File: config.mk
export PLATFORM = ihp-sg13g2
export DESIGN_NAME = gf2_linear_solver
export DESIGN_NICKNAME = d
export VERILOG_FILES = /design/src/rtl/gf2_solver_pkg.sv /design/src/rtl/gf2_pivot_select.sv /design/src/rtl/gf2_linear_solver.sv
export SDC_FILE = /design/constraint.sdc
export NUM_CORES = 1
export LEC_CHECK = 0
export ABC_AREA = 1
export BUFFER_PORTS_ARGS = -buffer_cell sg13g2_buf_2
export CELL_PAD_IN_SITES_DETAIL_PLACEMENT = 1
export CELL_PAD_IN_SITES_GLOBAL_PLACEMENT = 2
export CORE_ASPECT_RATIO = 0.5
export CORE_MARGIN = 17
export CORE_UTILIZATION = 38
export DETAILED_ROUTE_END_ITERATION = 16
export PLACE_DENSITY = 0.83
export SETUP_SLACK_MARGIN = 0.5
export SYNTH_ARGS = -nofsm -noshare
export SYNTH_HDL_FRONTEND = slang
export SYNTH_SLANG_ARGS = --single-unit
File: constraint.sdc
create_clock -name clk -period 3.1 [get_ports clk]
set_input_delay 0.31 -clock clk [delete_from_list [all_inputs] [get_ports clk]]
set_output_delay 0.31 -clock clk [all_outputs]
set_load 0.005 [all_outputs]
File: src/rtl/gf2_solver_pkg.sv
// Shared definitions for the GF(2) Gauss-Jordan solver: state encoding, row width
// and the flat-matrix index helper.
package gf2_solver_pkg;

    localparam int DEF_N = 4;
    localparam int ROW_W = DEF_N + 1;

    typedef enum logic [2:0] {
        IDLE,
        PIVOT,
        ELIM,
        DONE,
        CHECK
    } state_t;

    // Bit position of A_c_r inside a column-major flattened matrix.
    function automatic int a_idx(input int c, input int r, input int n);
        return c * n + r;
    endfunction

endpackage

File: src/rtl/gf2_pivot_select.sv
// Combinational pivot finder: lowest-index row p >= k whose column-k bit is set.
module gf2_pivot_select #(
    parameter int N = 4,
    localparam int KW = $clog2(N)
) (
    input  logic [N-1:0]  col,
    input  logic [KW-1:0] k,
    output logic [KW-1:0] p,
    output logic          found
);

    always_comb begin
        // NOTE: every output gets a default first so no path through the loop infers a latch.
        p     = '0;
        found = 1'b0;
        // Scanning downward lets the lowest qualifying row win.
        for (int r = N - 1; r >= 0; r--) begin
            if (col[r] && (r >= int'(k))) begin
                p     = KW'(r);
                found = 1'b1;
            end
        end
    end

endmodule

File: src/rtl/gf2_linear_solver.sv
// Sequential Gauss-Jordan solver for A*v = u over GF(2) with valid/ready on both sides.
// Optional build macro GF2_SOLVER_CHECK_EN adds a one-cycle A*v == u self-check.
module gf2_linear_solver
    import gf2_solver_pkg::*;
#(
    parameter int N = 4
) (
    input  logic           clk,
    input  logic           rst_n,
    input  logic           in_valid,
    output logic           in_ready,
    input  logic [N*N-1:0] a_flat,
    input  logic [N-1:0]   u_flat,
    output logic           out_valid,
    input  logic           out_ready,
    output logic [N-1:0]   v_flat,
    output logic           singular,
    output logic           check_fail
);

    localparam int RW = N + 1;
    localparam int KW = $clog2(N);
    localparam int IW = $clog2(RW);

    state_t        state;
    logic [RW-1:0] rows [N];
    logic [KW-1:0] k;
    logic [N-1:0]  v_reg;
    logic          sing_reg;
    logic          out_valid_reg;
    logic          in_ready_reg;

    logic [IW-1:0] k_bit;
    logic [N-1:0]  col_k;
    logic [KW-1:0] piv;
    logic          piv_found;
    logic [RW-1:0] load_rows [N];
    logic [RW-1:0] elim_rows [N];
    logic [N-1:0]  elim_v;
    logic          accept;

    assign accept = (state == IDLE) && in_valid && in_ready_reg;
    assign k_bit  = IW'(k);

    always_comb begin
        for (int r = 0; r < N; r++) begin
            col_k[r]     = rows[r][k_bit];
            load_rows[r] = '0;
            for (int c = 0; c < N; c++) begin
                load_rows[r][c] = a_flat[a_idx(c, r, N)];
            end
            load_rows[r][N] = u_flat[r];
        end
    end

    gf2_pivot_select #(.N(N)) u_pivot (
        .col   (col_k),
        .k     (k),
        .p     (piv),
        .found (piv_found)
    );

    // All rows read pre-update values; once column N-1 is cleared, row c's RHS bit is v_c.
    always_comb begin
        for (int r = 0; r < N; r++) begin
            elim_rows[r] = rows[r];
            if ((r != int'(k)) && rows[r][k_bit]) begin
                elim_rows[r] = rows[r] ^ rows[k];
            end
            elim_v[r] = elim_rows[r][N];
        end
    end

    always_ff @(posedge clk or negedge rst_n) begin
        if (!rst_n) begin
            state         <= IDLE;
            k             <= '0;
            v_reg         <= '0;
            sing_reg      <= 1'b0;
            out_valid_reg <= 1'b0;
            in_ready_reg  <= 1'b0;
            // NOTE: the row file is small flops, not RAM, so clearing it on reset is cheap and keeps aborts clean.
            for (int r = 0; r < N; r++) begin
                rows[r] <= '0;
            end
        end else begin
            // NOTE: non-blocking assignments so every row swap/XOR sees the pre-edge values.
            case (state)
                IDLE: begin
                    in_ready_reg <= 1'b1;
                    if (accept) begin
                        for (int r = 0; r < N; r++) begin
                            rows[r] <= load_rows[r];
                        end
                        k            <= '0;
                        v_reg        <= '0;
                        sing_reg     <= 1'b0;
                        in_ready_reg <= 1'b0;
                        state        <= PIVOT;
                    end
                end
                PIVOT: begin
                    if (piv_found) begin
                        for (int r = 0; r < N; r++) begin
                            if (r == int'(k)) begin
                                rows[r] <= rows[piv];
                            end else if (r == int'(piv)) begin
                                rows[r] <= rows[k];
                            end
                        end
                        state <= ELIM;
                    end else begin
                        sing_reg      <= 1'b1;
                        v_reg         <= '0;
                        out_valid_reg <= 1'b1;
                        state         <= DONE;
                    end
                end
                ELIM: begin
                    for (int r = 0; r < N; r++) begin
                        rows[r] <= elim_rows[r];
                    end
                    if (k == KW'(N - 1)) begin
                        v_reg <= elim_v;
`ifdef GF2_SOLVER_CHECK_EN
                        state <= CHECK;
`else
                        out_valid_reg <= 1'b1;
                        state         <= DONE;
`endif
                    end else begin
                        k     <= k + 1'b1;
                        state <= PIVOT;
                    end
                end
                CHECK: begin
                    out_valid_reg <= 1'b1;
                    state         <= DONE;
                end
                DONE: begin
                    if (out_ready) begin
                        out_valid_reg <= 1'b0;
                        in_ready_reg  <= 1'b1;
                        state         <= IDLE;
                    end
                end
                default: state <= IDLE;
            endcase
        end
    end

`ifdef GF2_SOLVER_CHECK_EN
    logic [N*N-1:0] a_copy;
    logic [N-1:0]   u_copy;
    logic [N-1:0]   recomputed;
    logic           check_reg;

    // A*v is the XOR of the columns of A selected by the set bits of v.
    always_comb begin
        recomputed = '0;
        for (int c = 0; c < N; c++) begin
            if (v_reg[c]) begin
                recomputed = recomputed ^ a_copy[c*N +: N];
            end
        end
    end

    always_ff @(posedge clk or negedge rst_n) begin
        if (!rst_n) begin
            a_copy    <= '0;
            u_copy    <= '0;
            check_reg <= 1'b0;
        end else if (accept) begin
            a_copy    <= a_flat;
            u_copy    <= u_flat;
            check_reg <= 1'b0;
        end else if (state == CHECK) begin
            check_reg <= (recomputed != u_copy);
        end
    end

    assign check_fail = check_reg;
`else
    assign check_fail = 1'b0;
`endif

    assign in_ready  = in_ready_reg;
    assign out_valid = out_valid_reg;
    assign v_flat    = v_reg;
    assign singular  = sing_reg;

endmodule

Word-level counts from Yosys, hierarchy flattened
Index checks and enable logic that the tools add are counted.
{ "classes": {"n_shift": 0, "bitwise_logic": 6, "n_lt_le_gt_ge": 6, "n_mux": 58, "addsub": 1, "n_div": 0, "mul": 0, "n_eq_ne": 28, "reduce_logical": 32} }
{ "op_table": {"columns": ["cell", "n"], "rows": [
  ["$mux 5", 16],
  ["$pmux 20 s3", 1],
  ["$mux 20", 2],
  ["$reduce_and 4->1", 6],
  ["$bmux 5 s2", 2],
  ["$ne 2x2->1 const B", 10],
  ["$reduce_and 5->1", 4],
  ["$xor 5x5->5", 4],
  ["$mux 1", 15],
  ["$pmux 3 s5", 1],
  ["$mux 2", 7],
  ["$mux 4", 3],
  ["$ne 3x3->1 const B", 4],
  ["$pmux 4 s3", 1],
  ["$logic_and 1x1->1", 9],
  ["$bmux 1 s2", 4],
  ["$eq 2x2->1 const A", 4],
  ["$reduce_bool 2->1", 4],
  ["$eq 3x2->1 const B", 2],
  ["$ge 3x3->1 const B", 2],
  ["$mux 3", 2],
  ["$not 2->3", 2],
  ["$reduce_and 3->1", 2],
  ["$eq 1x2->1 const A", 2],
  ["17 further kinds", 22]
]} }
{ "totals": {"out_inout_bits": 8, "latchBits": 0, "romBits": 0, "regBits": 32, "mem_count": 0, "in_bits": 24, "ram_bits": 0} }

Logic depth before layout (Yosys ltp)
Gate-level depths: netlist (run 1).
{ "depth": {"depth_word": 13, "mapped_depth": 15, "depth_no_buf": 14} }

Modules after synthesis
A second synthesis (run 1) with hierarchy kept.
{ "hier_totals": {"hier_cells": 468, "hier_area_um2": 5283.3} }
{ "modules_own_cells": {"columns": ["mod", "cells_each", "n_inst", "seq_area_each_um2", "area_per_inst_um2"], "rows": [
  ["gf2_linear_solver", 456, 1, 1518.7, 5174.5],
  ["gf2_pivot_select", 12, 1, 0.0, 108.9]
]} }

Worst setup path before layout (run 1)
OpenSTA, ideal clock, no wires.
{ "synth_timing": {"kind": "register to register", "from": "register k[0]", "to": "register rows[11] (netlist name)", "setup_slack_ns": 1.766, "path_stages_with_launch": 15, "setup_time_ns": 0.119, "path_buffers": 1, "t_required_ns": 2.981, "arrival_ns": 1.215, "period_less_slack_ns": 1.334, "path_cell_list": "dfrbpq_1 -> buf_16 -> inv_8 -> nor2_2 -> nand2_1 -> nand2_1 -> inv_2 -> nor2_2 -> inv_1 -> nand2_1 -> nand3_1 -> nor2_2 -> nand2_1 -> nand2_1 -> nand2_1"} }
{ "synth_between": {"elab_chain_cells": 13, "word_cells_on_any_way": 44} }
{ "synth_rtl": {"columns": ["element", "line_no", "rtl"], "rows": [
  ["from (decl)", "gf2_linear_solver.sv:27", "logic [KW-1:0] k;"],
  ["from (signal assigned)", "gf2_linear_solver.sv:132", "k <= k + 1'b1;"],
  ["$bmux 1 s2", "gf2_linear_solver.sv:47", "col_k[r] = rows[r][k_bit];"],
  ["$mux 1 (implied by the code)", "gf2_linear_solver.sv:47", null],
  ["$mux 2 or $logic_and 1x1->1 (tied branches)", "gf2_pivot_select.sv:18", "if (col[r] && (r >= int'(k))) begin"],
  ["$mux 2 (3 in series)", "gf2_pivot_select.sv:18", null],
  ["$not 2->3 (implied by the code)", "gf2_linear_solver.sv:106", "rows[r] <= rows[piv];"],
  ["$bmux 5 s2", "gf2_linear_solver.sv:106", null],
  ["$mux 5 (implied by the code) (2 in series)", "gf2_linear_solver.sv:106", null],
  ["$mux 5", "gf2_linear_solver.sv:105", "if (r == int'(k)) begin"],
  ["$mux 20", "gf2_linear_solver.sv:103", "if (piv_found) begin"],
  ["$pmux 20 s3", "gf2_linear_solver.sv:88", "case (state)"],
  ["to (signal, indexed assignment)", "gf2_linear_solver.sv:93", "rows[r] <= load_rows[r];"],
  ["to (signal, indexed assignment)", "gf2_linear_solver.sv:106", null],
  ["to (signal, indexed assignment)", "gf2_linear_solver.sv:108", "rows[r] <= rows[k];"],
  ["to (decl)", "gf2_linear_solver.sv:26", "logic [RW-1:0] rows [N];"]
]} }
Several ways; a longest one is shown, not always the timed one. The select of a mux whose other input is x is not followed.
A chain may end at the register's enable or synchronous reset.

Worst setup path in the final report (run 1)
{ "layout_timing": {"from": "register k[0]", "to": "register rows[0] (netlist name)"} }
{ "layout_between": {"elab_chain_cells": 13, "word_cells_on_any_way": 44} }
{ "layout_rtl": {"columns": ["element", "line_no"], "rows": [
  ["$bmux 1 s2, on equally long branches", "gf2_linear_solver.sv:47, gf2_linear_solver.sv:67"],
  ["$mux 1, on equally long branches", "gf2_linear_solver.sv:47, gf2_linear_solver.sv:67"],
  ["$mux 2 or $logic_and 1x1->1 (tied branches)", "gf2_pivot_select.sv:18"],
  ["$mux 2 (3 in series)", "gf2_pivot_select.sv:18"],
  ["$not 2->3 (implied by the code)", "gf2_linear_solver.sv:106"],
  ["$bmux 5 s2", "gf2_linear_solver.sv:106"],
  ["$mux 5 (implied by the code) (2 in series)", "gf2_linear_solver.sv:106"],
  ["$mux 5", "gf2_linear_solver.sv:105"],
  ["$mux 20", "gf2_linear_solver.sv:103"],
  ["$pmux 20 s3", "gf2_linear_solver.sv:88"]
]} }
Several ways; a longest one is shown, not always the timed one. The select of a mux whose other input is x is not followed.

==> flow_summary_export.csv, run 1 <==
group,metric,value,unit
run_status,status,"complete, no violations",
synth,ys.flop_type,"dfrbpq_1",
sta,setup_viol,0,
worst_setup_path,startpoint_type,"register",
synth,syn_area_per_cell,11.1,um^2
routing,viasPerCell,6.16,
job,cap_violations,0,
layout,syn2layout_area_growth,8.98,%
clocking,numCtsBuffers,9,
placed_design,numPortBuffers,30,
routing,metal4WireLength,394,um
clocking,postCtsSetupRepairBufs,0,
placed_design,place_congestion,0.507,
sta,slew_headroom,81.2,%
layout,max_flop_register,"rows",
worst_setup_path,cpPeakStageDelay,0.27,ns
layout,nets,507,
placed_design,dp_hpwl,11400,um
die,boundaryPins,32,
clocking,cts_max_level,3,
synth,synth.largest_area_cell,"dfrbpq_1",
synth,yosysTopAreaCellShare,31.1,%
worst_setup_path,path_common_cell,"nand2_1",
synth,synth_seq_area_share,31.1,%
sta,tightest_slew,0.472,ns
clocking,cts-resized-gates,0,
sta,finalHoldViolations,0,
sta,worst_slack,1.02,ns
die,tap_cells,0,
routing,vias,2968,
sta,period_share,66.9,%
synth,synthTopCellsByArea,"dfrbpq_1 31%, nand2_1 24%, nor2_1 7.1%",
grt,grt_overflow,0,
sta,rsz0062_at_grt,"no",
worst_setup_path,crit_path_max_fanout,8,
clocking,cts_hold_buf,0,
sta,max_freq,482,MHz
synth,ys_seq_elements,31,
routing,drc,0,
worst_setup_path,path_cells,"buf_1 -> buf_1 -> nand2_1 -> inv_1 -> nor2_2 -> nor2_1 -> nand3_1 -> nand3_1 -> nor2_2 -> nand2_1 -> nand2_1 -> nand2_1",
layout,n_antenna_cell,0,
synth,synth_area,4890,um^2
die,dieArea,22200,um^2
layout,drive_gt1_share,11.8,%
routing,dr.first_iter.drc_count,205,
die,row_count,20,
synth,synth_cell_types,25,
worst_setup_path,end_kind,"register",
placed_design,pre_cts_slack,1.10,ns
clocking,tritoncts,"built",
grt,antenna_found_initial,0,
grt,grt_first_pass_wirelength,21800,um
layout,largest_reg_flops,20,
worst_setup_path,critPathKind,"register to register",
synth,syn_inst,439,
grt,grt_pass1_vias,3197,
synth,syn-num-nets,463,
synth,yosysWarnings,1,
die,coreArea,12100,um^2
routing,wl_metal2,6210,um
clocking,clk_pin_slew,0.03,ns
die,die_w,194,um
hold_path,hold_path.class,"register to register",
grt,gr-usage-all-layers,9.03,%
sta,skew,0.00463,ns
clocking,clockRootBuffer,"buf_8",
worst_setup_path,worstPathArrival,2.14,ns
sta,slew_viol_final,0,
worst_setup_path,cp_slowest_cell,"dfrbpq_1",
routing,wl,14000,um
routing,dr.pass1.iters,4,
sta,final.min_clock_period,2.08,ns
routing,ant_nets,0,
sta,fanout_violations,0,
grt,grt_start_max_net_pins,9,
routing,wl_metal3,7340,um
die,initial_core_util,40.5,%
layout,finish.instance_area,5330,um^2
routing,wire_per_inst,29.1,um
clocking,clock_latency,0.18,ns
clocking,cts.sinks,31,
sta,setup-tns-final,0,ns
die,die_h,114,um
worst_setup_path,required,3.16,ns
clocking,max-clock-path-buffers,2,
placed_design,placed_cell_area,5110,um^2
-- stage by stage --
stage	hold WS, ns	utilization [%]	instances
floorplan	0.269	-	439
global placement	0.275	42.3	472
detailed placement	0.279	42.3	472
CTS	0.286	44.1	482
global route	0.306	44.1	482
finish	0.280	44.1	482
-- cell families after synthesis --
group / count (synthesis) / synth area share [%]
and+or+nand+nor: 281 / 45.1
AOI/OAI and AO/OA: 64 / 12.4
buffers and inverters: 51 / 8.02
DFF: 31 / 31.1
xor gates and xnor gates: 11 / 3.27
other: 1 / 0.148
-- worst paths after layout --
kind / startpoint / endpoint / slack, ns / depth (start not counted)
setup reg to reg: k[0]$_DFFE_PN0P_ / rows[0]$_DFFE_PN0P_ / 1.02 / 12
max in group asynchronous: rst_n / v_flat[3]$_DFFE_PN0P_ / 1.93 / 4
hold reg to reg: out_valid$_DFFE_PN0P_ / out_valid$_DFFE_PN0P_ / 0.28 / 2
hold / removal: out_valid$_DFFE_PN0P_ / out_valid$_DFFE_PN0P_ / 0.28 / 2
setup / recovery: k[0]$_DFFE_PN0P_ / rows[0]$_DFFE_PN0P_ / 1.02 / 12
min in group asynchronous: rst_n / rows[16]$_DFFE_PN0P_ / 0.33 / 1
-- layout make-up --
type / count / area [um^2]
inverters: 42 / 254
clock buffers: 9 / 212
clock inverters: 1 / 5.44
fillers: 948 / 6760
flip-flops and latches: 31 / 1520
multi-input cells: 356 / 2970
tie cells: 1 / 7.26
repair buffers: 42 / 359
-- Yosys cell counts, types with 2 or more instances --
master and count:
nand2_1 159, nor2_1 48, inv_1 36, dfrbpq_1 31
nand3_1 29, a21oi_1 26, o21ai_1 23, a22oi_1 15
nor2b_1 12, nor2_2 10, nor3_1 10, xnor2_1 8
and2_1 7, buf_1 5, inv_2 4, xor2_1 3
buf_8 2, nand2_2 2, nand2b_1 2, nand3b_1 2
-- critical path, delay by kind of cell (launching register included) --
kind                   cells  cell delay, ns
buffers and inverters      3            0.57
DFF                        1            0.27
and+or+nand+nor            9            1.12
-- cells in the final DEF, fill, tap and decap left out, drive strengths merged --
master / count
a22oi: 15
buf: 51
nor2b: 12
nand2: 161
a21oi: 26
xor2: 3
and2: 7
inv: 43
nor2: 58
xnor2: 8
nand2b: 2
dfrbpq: 31
nand3b: 2
o21ai: 23
nor3: 10
tielo: 1
nand3: 29
-- metal layers --
layer	part of all wire [%]	track usage, %
Metal2	44	19.1
Metal3	52	17.0
Metal4	2.8	0.230
Metal5	0.50	0
Power of run 1 is left out: the tool's default activity adds up to more than one toggle a clock period on the data nets, which glitch-free logic cannot reach.
==> inputs of run 2 (changes only) <==
Settings changed: CORE_UTILIZATION 38 to 35, PLACE_DENSITY 0.83 to 0.77.
Clock period 3.1 ns to 2 ns, I/O delays scaled along.
==> flow_summary_export.csv, run 2 (synthesized netlist as in run 1, its figures left out) <==
group,metric,value,unit
die,die_w,201,um
sta,setup_viol,0,
worst_setup_path,path_common_cell,"nand3_1",
sta,finalHoldViolations,0,
worst_setup_path,required,2.06,ns
placed_design,dp_hpwl,12200,um
layout,drive_gt1_share,22.8,%
worst_setup_path,crit_path_max_fanout,6,
worst_setup_path,end_kind,"register",
worst_setup_path,path_cells,"buf_8 -> buf_16 -> nand3_1 -> nand2_1 -> nor2_2 -> buf_1 -> nand3_1 -> nand2_1 -> nor2b_2 -> buf_2 -> nand3_1 -> nor2_1 -> nor2_1",
layout,syn2layout_area_growth,24.6,%
clocking,cts_hold_buf,0,
hold_path,hold_path.class,"input pin to asynchronous set/reset pin",
layout,final_util,46.1,%
clocking,tritoncts,"built",
die,coreArea,13200,um^2
layout,multi_input_area,3110,um^2
clocking,max-clock-path-buffers,2,
sta,final.min_clock_period,1.57,ns
grt,antenna_found_initial,0,
grt,grt_start_max_net_pins,9,
layout,num-fill-cells,1048,
layout,ff_latch_area,1520,um^2
sta,rsz0062_at_grt,"yes",
sta,skew,0.00247,ns
die,initial_core_util,37.0,%
die,dieArea,23600,um^2
die,die_h,118,um
clocking,clockRootBuffer,"buf_8",
die,row_count,21,
clocking,cts.sinks,31,
worst_setup_path,startpoint_type,"register",
clocking,clk_pin_slew,0.03,ns
die,boundaryPins,32,
sta,slew_viol_final,0,
grt,grt_pass1_vias,3309,
sta,slew_headroom,84.8,%
layout,n_antenna_cell,0,
sta,fanout_violations,0,
routing,viasPerCell,6.03,
layout,max_flop_register,"rows",
clocking,numCtsBuffers,9,
layout,nets,565,
sta,tightest_slew,0.381,ns
sta,period_share,78.7,%
routing,ant_nets,0,
run_status,status,"complete, no violations",
layout,final_common_cell,"nand2_1",
routing,dr.first_iter.drc_count,243,
worst_setup_path,worst-path-buf-inv,4,
grt,gr-usage-all-layers,9.10,%
clocking,clock_latency,0.18,ns
grt,grt_first_pass_wirelength,23500,um
placed_design,numPortBuffers,30,
routing,wl,16100,um
routing,vias,3257,
layout,largest_reg_flops,20,
worst_setup_path,critPathKind,"register to register",
grt,grt_overflow,0,
worst_setup_path,cpPeakStageDelay,0.22,ns
clocking,cts_max_level,3,
job,cap_violations,0,
sta,max_freq,635,MHz
routing,dr.pass1.iters,4,
placed_design,place_congestion,0.537,
worst_setup_path,cpLargestDelayFamily,"simple AND/OR/NAND/NOR gates",
worst_setup_path,cp_slowest_cell,"dfrbpq_2",
routing,drc,0,
layout,most-common-layout-cells,"140 x nand2_1, 45 x buf_1, 43 x buf_2",
worst_setup_path,worstPathArrival,1.64,ns
routing,wire_per_inst,29.8,um
die,tap_cells,0,
sta,setup-tns-final,0,ns
-- run 2: cell types whose count changed in the layout (fill, tap and decap cells not counted), moves of 3 or more --
cell,previous run,this run
a21oi_1,26,22
a21oi_2,0,4
buf_1,12,45
buf_2,30,43
buf_4,0,6
buf_8,9,14
inv_1,37,34
nand2_1,159,140
nand2_2,2,21
nor2_1,48,37
nor2_2,10,21
-- run 2: timing repair --
item | CTS | global route
gates resized for setup | 27 | 42
pin swaps | 9 | 14
setup endpoints to repair | 26 | 26
setup buffers | 20 | 24
-- run 2: worst paths after layout --
kind	from	endpoint	slack (ns)	depth (start not counted)
worst max-delay path	k[0]$_DFFE_PN0P_	rows[18]$_DFFE_PN0P_	0.43	13
worst min-delay path	rst_n	rows[15]$_DFFE_PN0P_	0.25	1
worst max register to register	k[0]$_DFFE_PN0P_	rows[18]$_DFFE_PN0P_	0.43	13
worst min register to register	out_valid$_DFFE_PN0P_	out_valid$_DFFE_PN0P_	0.28	2
max in group asynchronous	rst_n	singular$_DFFE_PN0P_	1.23	3
min in group clk	out_ready	state[0]$_DFFE_PN0P_	0.26	4
-- run 2: cell type report --
cell class | instances | area share [%]
Inverter | 42 | 4.38
Sequential cell | 31 | 25.0
Tie cell | 1 | 0.119
Clock buffer | 9 | 3.48
Multi-Input combinational cell | 356 | 51.1
Timing Repair Buffer | 100 | 15.9
Clock inverter | 1 | 0.0893
-- run 2: worst reg2reg max path, stage delays in order, from the launching register on --
cell,delay (ns)
dfrbpq_2,0.22
buf_8,0.10
buf_16,0.07
nand3_1,0.04
nand2_1,0.10
nor2_2,0.15
buf_1,0.12
nand3_1,0.13
nand2_1,0.08
nor2b_2,0.13
buf_2,0.11
nand3_1,0.07
nor2_1,0.08
nor2_1,0.04
-- run 2: stage by stage --
stage	hold WS (ns)	area, um^2	setup WS [ns]	std cells
2_1_floorplan	0.269	4890	0.666	439
3_3_place_gp	0.278	5220	0.211	486
3_5_place_dp	0.280	5220	0.104	486
4_1_cts	0.247	5700	0.499	516
5_1_grt	0.253	6090	0.303	540
6_report	0.251	6090	0.425	540
-- run 2: per-layer routing --
layer / GRT usage [%] / up-vias / routed length (um)
Metal1: - / 1634 / -
Metal2: 19.2 / 1508 / 7090
Metal3: 17.3 / 115 / 8300
Metal4: 0 / 0 / 686
Metal5: 0 / - / 0
Power of run 2 is left out for the same reason.
